## src/rtl/input_port_ctrl_if.sv

```systemverilog
// Handshake bundle between one router input port, its serial link and the crossbar arbiter.
interface input_port_ctrl_if #(
  parameter int NUM_PORTS = 16,
  parameter int ADDR_W    = $clog2(NUM_PORTS),
  parameter int CNT_W     = 16
);
  logic                 din;
  logic                 frame_n;
  logic [NUM_PORTS-1:0] busy_in;
  logic [NUM_PORTS-1:0] grant_in;
  logic [NUM_PORTS-1:0] request_out;
  logic                 data_enable_out;
  logic [ADDR_W-1:0]    address_out;
  logic                 drop_out;
  logic [CNT_W-1:0]     pkt_count_out;

  modport master (
    output din, frame_n, busy_in, grant_in,
    input  request_out, data_enable_out, address_out, drop_out, pkt_count_out
  );

  modport slave (
    input  din, frame_n, busy_in, grant_in,
    output request_out, data_enable_out, address_out, drop_out, pkt_count_out
  );
endinterface

```

## src/rtl/input_port_ctrl.sv

```systemverilog
// Router input-port controller: deserialises the destination, requests the crossbar,
// forwards payload after grant, drops frames on early end or grant timeout.
module input_port_ctrl #(
  parameter int NUM_PORTS     = 16,
  parameter int ADDR_W        = $clog2(NUM_PORTS),
  parameter int GRANT_TIMEOUT = 64,
  parameter int CNT_W         = 16
) (
  input logic              clk,
  input logic              reset,
  input_port_ctrl_if.slave bus
);

  localparam int TO_W      = (GRANT_TIMEOUT > 0) ? $clog2(GRANT_TIMEOUT + 1) : 1;
  localparam int TO_LAST_I = (GRANT_TIMEOUT > 0) ? GRANT_TIMEOUT - 1 : 0;
  localparam int BIT_START = (ADDR_W > 1) ? ADDR_W - 2 : 0;
  localparam logic [TO_W-1:0]   TO_LAST  = TO_W'(TO_LAST_I);
  localparam logic [ADDR_W-1:0] BIT_INIT = ADDR_W'(BIT_START);

  typedef enum logic [2:0] {IDLE, ADDR, WAIT, PAYLOAD, DROP} state_t;

  state_t               state, state_nxt;
  logic [ADDR_W-1:0]    addr, addr_nxt;
  logic [ADDR_W-1:0]    bit_cnt, bit_cnt_nxt;
  logic [TO_W-1:0]      to_cnt, to_cnt_nxt;
  logic                 drop_q, drop_nxt;
  logic [CNT_W-1:0]     cnt;
  logic                 cnt_inc;
  logic                 requesting;
  logic                 sel_busy, sel_grant;
  logic [NUM_PORTS-1:0] request;
  logic                 data_enable;

  function automatic logic [NUM_PORTS-1:0] onehot(input logic [ADDR_W-1:0] a);
    logic [NUM_PORTS-1:0] v;
    v    = '0;
    v[a] = 1'b1;
    return v;
  endfunction

  assign sel_busy  = bus.busy_in[addr];
  assign sel_grant = bus.grant_in[addr];

  always_comb begin
    state_nxt   = state;
    addr_nxt    = addr;
    bit_cnt_nxt = bit_cnt;
    to_cnt_nxt  = to_cnt;
    drop_nxt    = 1'b0;
    cnt_inc     = 1'b0;
    requesting  = 1'b0;
    request     = '0;
    data_enable = 1'b0;
    unique case (state)
      IDLE: begin
        if (!bus.frame_n) begin
          addr_nxt[ADDR_W-1] = bus.din;
          bit_cnt_nxt        = BIT_INIT;
          to_cnt_nxt         = '0;
          state_nxt          = (ADDR_W == 1) ? WAIT : ADDR;
        end
      end
      ADDR: begin
        addr_nxt[bit_cnt] = bus.din;
        bit_cnt_nxt       = bit_cnt - ADDR_W'(1);
        if (bit_cnt == '0) state_nxt = WAIT;
      end
      WAIT: begin
        // A busy destination suppresses the request, and a grant we did not ask for is ignored.
        requesting = !sel_busy;
        request    = requesting ? onehot(addr) : '0;
        to_cnt_nxt = to_cnt + TO_W'(1);
        if (bus.frame_n) begin
          state_nxt = IDLE;
          drop_nxt  = 1'b1;
        end else if (requesting && sel_grant) begin
          state_nxt = PAYLOAD;
        end else if ((GRANT_TIMEOUT != 0) && (to_cnt == TO_LAST)) begin
          state_nxt = DROP;
          drop_nxt  = 1'b1;
        end
      end
      PAYLOAD: begin
        request     = onehot(addr);
        data_enable = 1'b1;
        if (bus.frame_n) begin
          state_nxt = IDLE;
          cnt_inc   = 1'b1;
        end
      end
      DROP: begin
        if (bus.frame_n) state_nxt = IDLE;
      end
      default: state_nxt = IDLE;
    endcase
  end

  always_ff @(posedge clk) begin
    if (reset) begin
      state   <= IDLE;
      addr    <= '0;
      bit_cnt <= '0;
      to_cnt  <= '0;
      drop_q  <= 1'b0;
      cnt     <= '0;
    end else begin
      state   <= state_nxt;
      addr    <= addr_nxt;
      bit_cnt <= bit_cnt_nxt;
      to_cnt  <= to_cnt_nxt;
      drop_q  <= drop_nxt;
      if (cnt_inc) cnt <= cnt + CNT_W'(1);
    end
  end

  assign bus.request_out     = request;
  assign bus.data_enable_out = data_enable;
  assign bus.address_out     = addr;
  assign bus.drop_out        = drop_q;
  assign bus.pkt_count_out   = cnt;

endmodule

```

## src/flat_wrapper.sv

```systemverilog
// flat-port wrapper written by rule: the top's interface ports become plain ports
module input_port_ctrl_flat 
#(
  parameter int NUM_PORTS     = 16,
  parameter int ADDR_W        = $clog2(NUM_PORTS),
  parameter int GRANT_TIMEOUT = 64,
  parameter int CNT_W         = 16
)
  (clk, reset, bus_din, bus_frame_n, bus_busy_in, bus_grant_in, bus_request_out, bus_data_enable_out, bus_address_out, bus_drop_out, bus_pkt_count_out);
  input_port_ctrl_if #(.NUM_PORTS(NUM_PORTS), .ADDR_W(ADDR_W), .CNT_W(CNT_W)) bus_i ();
  input logic clk;
  input logic reset;
  input wire logic [$bits(bus_i.din)-1:0] bus_din;
  input wire logic [$bits(bus_i.frame_n)-1:0] bus_frame_n;
  input wire logic [$bits(bus_i.busy_in)-1:0] bus_busy_in;
  input wire logic [$bits(bus_i.grant_in)-1:0] bus_grant_in;
  output wire logic [$bits(bus_i.request_out)-1:0] bus_request_out;
  output wire logic [$bits(bus_i.data_enable_out)-1:0] bus_data_enable_out;
  output wire logic [$bits(bus_i.address_out)-1:0] bus_address_out;
  output wire logic [$bits(bus_i.drop_out)-1:0] bus_drop_out;
  output wire logic [$bits(bus_i.pkt_count_out)-1:0] bus_pkt_count_out;
  assign bus_i.din = bus_din;
  assign bus_i.frame_n = bus_frame_n;
  assign bus_i.busy_in = bus_busy_in;
  assign bus_i.grant_in = bus_grant_in;
  assign bus_request_out = bus_i.request_out;
  assign bus_data_enable_out = bus_i.data_enable_out;
  assign bus_address_out = bus_i.address_out;
  assign bus_drop_out = bus_i.drop_out;
  assign bus_pkt_count_out = bus_i.pkt_count_out;
  input_port_ctrl #(.NUM_PORTS(NUM_PORTS), .ADDR_W(ADDR_W), .GRANT_TIMEOUT(GRANT_TIMEOUT), .CNT_W(CNT_W)) u_core (.clk(clk), .reset(reset), .bus(bus_i));
endmodule
```

## config.mk

```make
export PLATFORM = ihp-sg13g2
export DESIGN_NAME = input_port_ctrl_flat
export DESIGN_NICKNAME = d
export VERILOG_FILES = /design/src/rtl/input_port_ctrl_if.sv /design/src/rtl/input_port_ctrl.sv /design/src/flat_wrapper.sv
export SDC_FILE = /design/constraint.sdc
export NUM_CORES = 1
export LEC_CHECK = 0
export BUFFER_PORTS_ARGS = -buffer_cell sg13g2_buf_1
export CAP_MARGIN = 20
export CORE_ASPECT_RATIO = 1.25
export CORE_MARGIN = 24
export CORE_UTILIZATION = 39
export CTS_CLUSTER_DIAMETER = 200
export DETAILED_ROUTE_END_ITERATION = 16
export PLACE_DENSITY = 0.63
export SLEW_MARGIN = 20
export SYNTH_ARGS = -nofsm -noshare
export SYNTH_HDL_FRONTEND = slang
export SYNTH_SLANG_ARGS = --single-unit
```

## constraint.sdc

```tcl
create_clock -name clk -period 1.15 [get_ports clk]
set_input_delay 0.0575 -clock clk [delete_from_list [all_inputs] [get_ports clk]]
set_output_delay 0.0575 -clock clk [all_outputs]
set_load 0.02 [all_outputs]
```

==> results.yml, run 1 <==
power_and_ir_drop:
  power_density_mw_per_mm2: 619.2
  irDropWorstVdd_v: 0.005692
  total_power_uw: 3575
  p_leak_uw: 0.2835
drt:
  wire_per_inst_um: 21.82
  wl_metal2_um: 5601
  totalWireLength_um: 9709
  avgViaCountPerCell: 5.139
  ant_nets: 0
  route.vias.total: 2287
  wl_metal4_um: 253
  dr.pass1.iters: 4
  drt_iter0_markers: 106
  route.detailed.drc: 0
  wl_metal3_um: 3839
global_route:
  grt_pass1_wl_um: 14400
  gr-usage-all-layers_pct: 5.734
  grt_max_degree: 9
  antenna_found_initial: 0
  grt_pass1_vias: 2243
  gr-total-overflow: 0
die:
  nWellTaps: 0
  die_width_um: 139.3
  core-area_mm2: 0.009997
  row_count: 29
  pin_count: 74
  die_area_mm2: 0.02260
  initial_core_util_pct: 40.69
  die_h_um: 162.2
sta:
  rsz0062_at_grt: "true"
  min_period_ns: 1.404
  slew_viol_final: 0
  hold_ws_ns: 0.07645
  worstMarginPinSlew_ns: 0.2419
  fmax_mhz: 712.5
  setup_violations: 22
  period_share_pct: 122.0
  drv_fanout: 0
  skew_ns: 0.006265
  slew_headroom_pct: 90.35
  hold_viol: 0
  worst_slack_ns: -0.2535
layout:
  nFillCells: 586
  regArea_mm2: 0.001731
  layout.cells.most_common: "buf_1"
  diodes: 0
  fin_cells: 445
  area_delta_synth_final_pct: 41.93
  nets: 476
  multi_input_area_mm2: 0.002361
  mostFrequentLayoutCells: "buf_1 (110), tiehi (35), nor2_1 (34)"
  fin_util_pct: 57.75
  drive_gt1_share_pct: 20.90
logic_synthesis:
  syn_area_mm2: 0.004068
  synth_top_area_cell: "dfrbpq_1"
  yosys_most_used_dff: "dfrbpq_1"
  ys_ff_latch: 35
  muxShareOfSynthArea_pct: 11.86
  syn_inst: 261
  synth_warnings: 1
  synth_compound_area_share_pct: 6.153
  synth_top_cell_area_share_pct: 42.15
  synth-xor-area-share_pct: 6.066
  synth_area_leaders: "dfrbpq_1 (42%), nor2_1 (8.2%), mux2_1 (6.2%)"
  synth_comb_area_leader: "simple AND/OR/NAND/NOR gates"
  avgSynthCellArea_um2: 15.59
  yosys.area_share.simple_pct: 29.39
  ys_types: 31
  yosysSeqAreaShare_pct: 42.15
place:
  dp_slack_ns: -0.1114
  place_inst: 415
  portBuffers: 73
  gp_congestion: 0.5807
  dp_hpwl_um: 7863
clocking:
  clk_latency_ns: 0.22
  clock_path_buffers: 2
  cts-root-buf: "buf_4"
  numCtsBuffers: 9
  cts_tree: "done"
  clk_pin_slew_ns: 0.04
  cts_hold_buf: 0
  cts_max_level: 3
  cts_num_sinks: 35
job:
  maxCapViolations: 0
worst_setup_path:
  worst_setup_path_start_kind: "flip-flop"
  crit_path_end_kind: "output pin"
  cp_slowest_cell: "dfrbpq_2"
  rrSetupSlack_ns: -0.17
  crit_path_max_fanout: 4
  cp.required_ns: 1.09
  cp_slowest_stage_delay_ns: 0.20
  critical_path_class: "flip-flop to output pin"
  cp_common_cell: "buf_2"
  crit_path_cell_trace: "buf_2, mux2_1, mux4_1, a21oi_2, nand2_2, buf_1, nor2_2, buf_2"
  arrival_ns: 1.35
run_status:
  status: "finished with violations"
  violations: "negative setup slack"
min_path:
  min_path_type: "primary input to flip-flop"
[registers in the layout, summed over array words and instances, names as in the netlist]
register                  cells
u_core.to_cnt                 7
u_core.bit_cnt                4
u_core.bus.pkt_count_out     16
u_core.state                  3
u_core.bus.drop_out           1
u_core.bus.address_out        4
[cell usage after synthesis (2+ instances only)]
master    number
nor2_1        46
dfrbpq_1      35
nand2_1       25
nor3_1        15
a21oi_1       14
inv_1         14
mux2_1        14
nand2b_1      13
xnor2_1       10
nand3_1        8
xor2_1         7
buf_1          6
mux4_1         6
nor4_1         6
and2_1         5
nand4_1        5
nor2b_1        5
o21ai_1        5
nand3b_1       4
a221oi_1       3
buf_2          3
a22oi_1        2
or2_1          2
[area by class of cell]
class | instances | area share [%]
Timing Repair Buffer | 144 | 20.43
Clock inverter | 5 | 0.4714
Tie cell | 35 | 4.400
Inverter | 14 | 1.320
Sequential cell | 35 | 29.98
Clock buffer | 11 | 2.514
Multi-Input combinational cell | 201 | 40.89
[per-layer routing]
| layer | share of wire (%) | GRT usage, % |
|---|---|---|
| Metal5 | 0.14 | 0 |
| Metal4 | 2.6 | 0 |
| Metal3 | 40 | 8.407 |
| Metal2 | 58 | 15.36 |
[critical path, delay by kind of cell, from the launching register on]
| kind | cells | cell delay, ns |
|---|---|---|
| buffers and inverters | 3 | 0.31 |
| AOI/OAI and AO/OA | 1 | 0.09 |
| and+or+nand+nor | 2 | 0.16 |
| DFF | 1 | 0.20 |
| muxes | 2 | 0.37 |
[where the power goes]
group / switching, uW / internal (uW) / total (uW)
Clock: 297 / 319 / 616
Sequential: 56.2 / 1800 / 1860
Combinational: 572 / 532 / 1100
[cell families after synthesis]
kind of cell,after synthesis
AOI/OAI and AO/OA,25
and+or+nand+nor,139
DFF,35
other,1
xor gates and xnor gates,17
buffers and inverters,24
muxes,20
[what timing repair did]
item	CTS	global route
pin swaps	7	11
resized for setup	33	29
endpoints found under the setup margin	27	33
cloned	0	0
hold endpoints to repair	0	0
setup buffers	8	7
[metrics by stage]
step                      setup TNS [ns]  instance area (um^2)
after floorplan                  -0.4136                  4436
after global placement           -0.3278                  5262
after detailed placement         -0.8432                  5262
after CTS                         -3.703                  5605
after global routing              -6.236                  5773
final                             -3.580                  5773
[path summary, 6_finish.rpt]
| check | from | end | cells after the start |
|---|---|---|---|
| min | bus_din | u_core.bus.address_out[2] | 3 |
| min reg2reg | u_core.to_cnt[6] | u_core.to_cnt[6] | 2 |
| max | u_core.bus.address_out[3] | bus_request_out[3] | 8 |
| max reg2reg | u_core.bus.address_out[3] | u_core.bus.drop_out | 8 |
Power figures use the tool's default switching activity.
==> run 2: changes to the inputs <==
Settings changed: CTS_BUF_LIST set to sg13g2_buf_8 sg13g2_buf_16.
==> run 2 against run 1 <==
Against the previous run: the flow still finishes with violations (negative setup slack); cell count fell by 0.90%; clock skew shrank 0.0016 ns; fmax grew 4.0%; critical path type unchanged; critical endpoint is now bus_request_out[0]; largest power group unchanged.
==> results.yml, run 2 (synthesized netlist as in run 1, its figures left out) <==
layout:
  layout.cells.most_common: "buf_1"
  area_delta_synth_final_pct: 42.55
  nets: 472
  regArea_mm2: 0.001731
  largest_reg_flops: 16
  multi_input_area_mm2: 0.002348
  diodes: 0
  fin_cells: 441
  nFillCells: 585
  mostFrequentLayoutCells: "buf_1 (105), nor2_1 (36), tiehi (35)"
  drive_gt1_share_pct: 20.18
worst_setup_path:
  arrival_ns: 1.29
  rrSetupSlack_ns: -0.14
  worst_setup_path_start_kind: "flip-flop"
  reg2reg_to: "u_core.bus.drop_out"
  reg2reg_depth: 8
  crit_path_max_fanout: 4
  r2r_start: "u_core.bus.address_out[3]"
  cp.required_ns: 1.09
  crit_start: "u_core.bus.address_out[3]"
  crit_path_end_kind: "output pin"
  critical_path_class: "flip-flop to output pin"
power_and_ir_drop:
  total_power_uw: 3883
  power_density_mw_per_mm2: 669.6
  irDropWorstVdd_v: 0.007825
  p_leak_uw: 0.2835
place:
  portBuffers: 73
  gp_congestion: 0.5807
  dp_hpwl_um: 7863
  dp_slack_ns: -0.1114
  place_inst: 415
run_status:
  status: "finished with violations"
  violations: "negative setup slack"
clocking:
  clock_path_buffers: 2
  clk_pin_slew_ns: 0.03
  cts_tree: "done"
  numCtsBuffers: 9
  clk_latency_ns: 0.17
  cts_hold_buf: 0
  cts_max_level: 3
  cts-root-buf: "buf_8"
  cts_num_sinks: 35
global_route:
  grt_use_metal2_pct: 15.67
  antenna_found_initial: 0
  grt_pass1_vias: 2231
  grt_pass1_wl_um: 14340
  metal3_usage_pct: 8.111
  grt_max_degree: 9
  top_usage_layer: "Metal2"
  gr-usage-metal4_pct: 0
  gr-usage-all-layers_pct: 5.716
  gr-total-overflow: 0
die:
  row_count: 29
  pin_count: 74
  die_h_um: 162.2
  initial_core_util_pct: 40.69
  die_area_mm2: 0.02260
  nWellTaps: 0
  core-area_mm2: 0.009997
  die_width_um: 139.3
sta:
  min_period_ns: 1.349
  rsz0062_at_grt: "true"
  slew_headroom_pct: 90.43
  finalSetupTns_ns: -2.307
  hold_viol: 0
  setup_violations: 22
  fmax_mhz: 741.3
  worst_slack_ns: -0.1990
  skew_ns: 0.004656
  drv_fanout: 0
  worstMarginPinSlew_ns: 0.2399
  slew_viol_final: 0
  period_share_pct: 117.3
min_path:
  min_path_cells: 3
  min_from: "bus_din"
  worstHoldEndpoint: "u_core.bus.address_out[2]"
  min_path_type: "primary input to flip-flop"
drt:
  route.detailed.drc: 0
  drt_iter0_markers: 113
  route.vias.total: 2272
  ant_nets: 0
  dr.pass1.iters: 4
  avgViaCountPerCell: 5.152
  wire_per_inst_um: 21.67
  totalWireLength_um: 9558
job:
  maxCapViolations: 0
[run 2: changes by cell type in the layout (fill, tap and decap cells not counted)]
cell	change
buf_4	-8
buf_8	+8
buf_1	-5
inv_1	+2
nor2_1	+2
nor2_2	-2
a21oi_1	+1
a21oi_2	-1
buf_2	-1
[run 2: cell type report]
| class | instances | area share [%] |
|---|---|---|
| clock buffers | 9 | 3.661 |
| clock inverters | 7 | 0.6571 |
| inverters | 14 | 1.314 |
| multi-input cells | 201 | 40.49 |
| flip-flops and latches | 35 | 29.85 |
| tie cells | 35 | 4.380 |
| repair buffers | 140 | 19.65 |
[run 2: per-stage QoR]
| step | cell area (um^2) | utilization, % | hold WS [ns] |
|---|---|---|---|
| after floorplan | 4436 | - | 0.1668 |
| after detailed placement | 5262 | 52.63 | 0.2949 |
| after CTS | 5639 | 56.41 | 0.1175 |
| final | 5799 | 58.00 | 0.1293 |
| after global placement | 5262 | 52.63 | 0.2748 |
| after global routing | 5799 | 58.00 | 0.1596 |
[run 2: worst max-delay path by stage]
| stage | slack (ns) | cells past startpoint | to |
|---|---|---|---|
| floorplan | -0.09 | 6 | u_core.bus.pkt_count_out[15] |
| global placement | -0.06 | 7 | u_core.bus.drop_out |
| detailed placement | -0.11 | 7 | u_core.bus.drop_out |
| CTS | -0.18 | 7 | bus_request_out[0] |
| global route | -0.28 | 8 | bus_request_out[3] |
| finish | -0.20 | 7 | bus_request_out[0] |
[run 2: repair_timing]
item,CTS,global route
setup buffers,5,6
endpoints found under the setup margin,23,33
resized for setup,29,28
pin swaps,7,12
[run 2: layer usage]
layer | up-vias | wire length (um)
Metal5 | - | 0
Metal4 | 0 | 339
Metal3 | 54 | 3812
Metal2 | 975 | 5406
Metal1 | 1243 | -
[run 2: where the power goes]
group | total, uW | internal, uW | switching (uW)
Combinational | 1080 | 520 | 560
Clock | 942 | 592 | 350
Sequential | 1860 | 1810 | 55.0
Total | 3880 | 2920 | 965
[run 2: worst max-delay path, cell delays in order (launching register included)]
cell	delay, ns
dfrbpq_2	0.20
buf_8	0.08
mux2_1	0.17
mux4_1	0.21
a21oi_2	0.09
nand2b_1	0.15
nor3_2	0.10
buf_2	0.12
==> run 3: changes to the inputs <==
Settings changed: PLACE_DENSITY 0.63 to 0.61.
Clock period 1.15 ns to 1.63 ns, I/O delays scaled along.
==> run 3 against run 2 <==
Against the previous run: the flow now finishes without violations; critical path depth is the same; via count shrank 9.3%; clock skew shrank 0.0023 ns; sequential share of layout area grew 3.7 points; critical path type unchanged; largest cell class unchanged.
==> results.yml, run 3 (synthesized netlist as in run 1, its figures left out) <==
sta:
  period_share_pct: 92.64
  fmax_mhz: 662.3
  finalSetupTns_ns: 0
  rsz0062_at_grt: "false"
  setup_violations: 0
  min_period_ns: 1.510
  slew_viol_final: 0
  slew_headroom_pct: 83.67
  worstMarginPinSlew_ns: 0.4094
  hold_viol: 0
  drv_fanout: 0
  hold_ws_ns: 0.1288
  skew_ns: 0.002314
layout:
  diodes: 0
  layout.cells.most_common: "buf_1"
  nets: 420
  drive_gt1_share_pct: 4.393
  area_delta_synth_final_pct: 25.91
  mostFrequentLayoutCells: "buf_1 (86), nor2_1 (46), tiehi (35)"
  largest_reg_flops: 16
global_route:
  metal3_usage_pct: 8.751
  grt_pass1_wl_um: 13000
  gr-usage-metal4_pct: 0
  gr-usage-all-layers_pct: 5.195
  antenna_found_initial: 0
  grt_pass1_vias: 2112
  grt_max_degree: 9
  gr-total-overflow: 0
  grt_use_metal2_pct: 12.43
  top_usage_layer: "Metal2"
worst_setup_path:
  crit_path_cell_trace: "buf_8, mux2_1, mux4_1, a21oi_1, nand2_1, nor3_1, buf_1"
  critical_path_class: "flip-flop to output pin"
  cp_slowest_stage_delay_ns: 0.25
  worst_setup_path_start_kind: "flip-flop"
  cp.required_ns: 1.55
  cp_slowest_cell: "dfrbpq_2"
  arrival_ns: 1.43
  crit_path_end_kind: "output pin"
  crit_path_max_fanout: 8
  reg2reg_depth: 6
drt:
  route.vias.total: 2060
  route.detailed.drc: 0
  totalWireLength_um: 8357
  avgViaCountPerCell: 5.323
  drt_iter0_markers: 103
  dr.pass1.iters: 4
  wire_per_inst_um: 21.59
  ant_nets: 0
die:
  die_h_um: 162.2
  die_width_um: 139.3
  nWellTaps: 0
  core-area_mm2: 0.009997
  initial_core_util_pct: 40.69
  row_count: 29
  pin_count: 74
  die_area_mm2: 0.02260
clocking:
  cts_hold_buf: 0
  numCtsBuffers: 9
  clk_latency_ns: 0.17
  cts_tree: "done"
  clk_pin_slew_ns: 0.03
  cts_resized: 0
  post-cts-setup-buffers: 0
  cts-root-buf: "buf_8"
  clock_path_buffers: 2
  cts_max_level: 3
  cts_num_sinks: 35
place:
  gp_congestion: 0.5955
  dp_hpwl_um: 7023
  portBuffers: 73
power_and_ir_drop:
  irDropWorstVdd_v: 0.004276
  p_sw_uw: 605.7
  p_int_uw: 1941
  p_seq_share_pct: 52.4
  power_frac_comb_pct: 22.1
  p_clk_share_pct: 25.5
  p_leak_uw: 0.3198
  swShare_pct: 23.78
  power_density_mw_per_mm2: 497.3
min_path:
  min_path_type: "primary input to flip-flop"
  min_path_cells: 2
run_status:
  status: "finished clean"
job:
  maxCapViolations: 0
## run 3: final timing paths
| kind | from | endpoint | slack [ns] |
|---|---|---|---|
| hold reg to reg | u_core.to_cnt[5] | u_core.to_cnt[5] | 0.31 |
| hold / removal | reset | u_core.bus.pkt_count_out[14] | 0.13 |
| setup / recovery | u_core.bus.address_out[3] | bus_request_out[2] | 0.12 |
| setup reg to reg | u_core.state[0] | u_core.bus.pkt_count_out[13] | 0.15 |
## run 3: through the flow
stage	utilization [%]	std cells	power [uW]	instance area [um^2]	setup WS, ns
4_1_cts	51.16	387	2565	5115	0.01642
6_report	51.23	387	2547	5122	0.1200
3_3_place_gp	48.77	373	1899	4875	0.1964
3_5_place_dp	48.77	373	1900	4875	0.1614
2_1_floorplan	-	295	1758	4315	0.2665
5_1_grt	51.23	387	2682	5122	0.003469
## run 3: metal layers
metal	share of wire [%]	vias to the layer above	wire, um
Metal3	48	18	4043
Metal5	0.060	-	5
Metal4	0.57	2	48
Metal1	-	1136	-
Metal2	51	904	4260
## run 3: worst max-delay path, delay by kind of cell (launching register included)
family | cells | cell delay, ns
AO/OA/AOI/OAI | 1 | 0.12
AND/OR/NAND/NOR | 2 | 0.26
flip-flops | 1 | 0.25
multiplexers | 2 | 0.37
buffers and inverters | 2 | 0.26
## run 3: final cells by class
type	instances	area, um^2
Fill cell	608	4875
Multi-Input combinational cell	201	2179
Sequential cell	35	1716
Timing Repair Buffer	88	656.8
Tie cell	35	254.0
Clock buffer	9	212.3
Inverter	14	76.20
Clock inverter	5	27.22
## run 3: power groups by stage
stage | combinational (uW) | sequential, uW | clock [uW]
2_1_floorplan | 429 | 1330 | 0
3_3_place_gp | 559 | 1340 | 0
3_5_place_dp | 557 | 1340 | 0
4_1_cts | 561 | 1330 | 672
5_1_grt | 625 | 1340 | 712
6_report | 564 | 1330 | 649
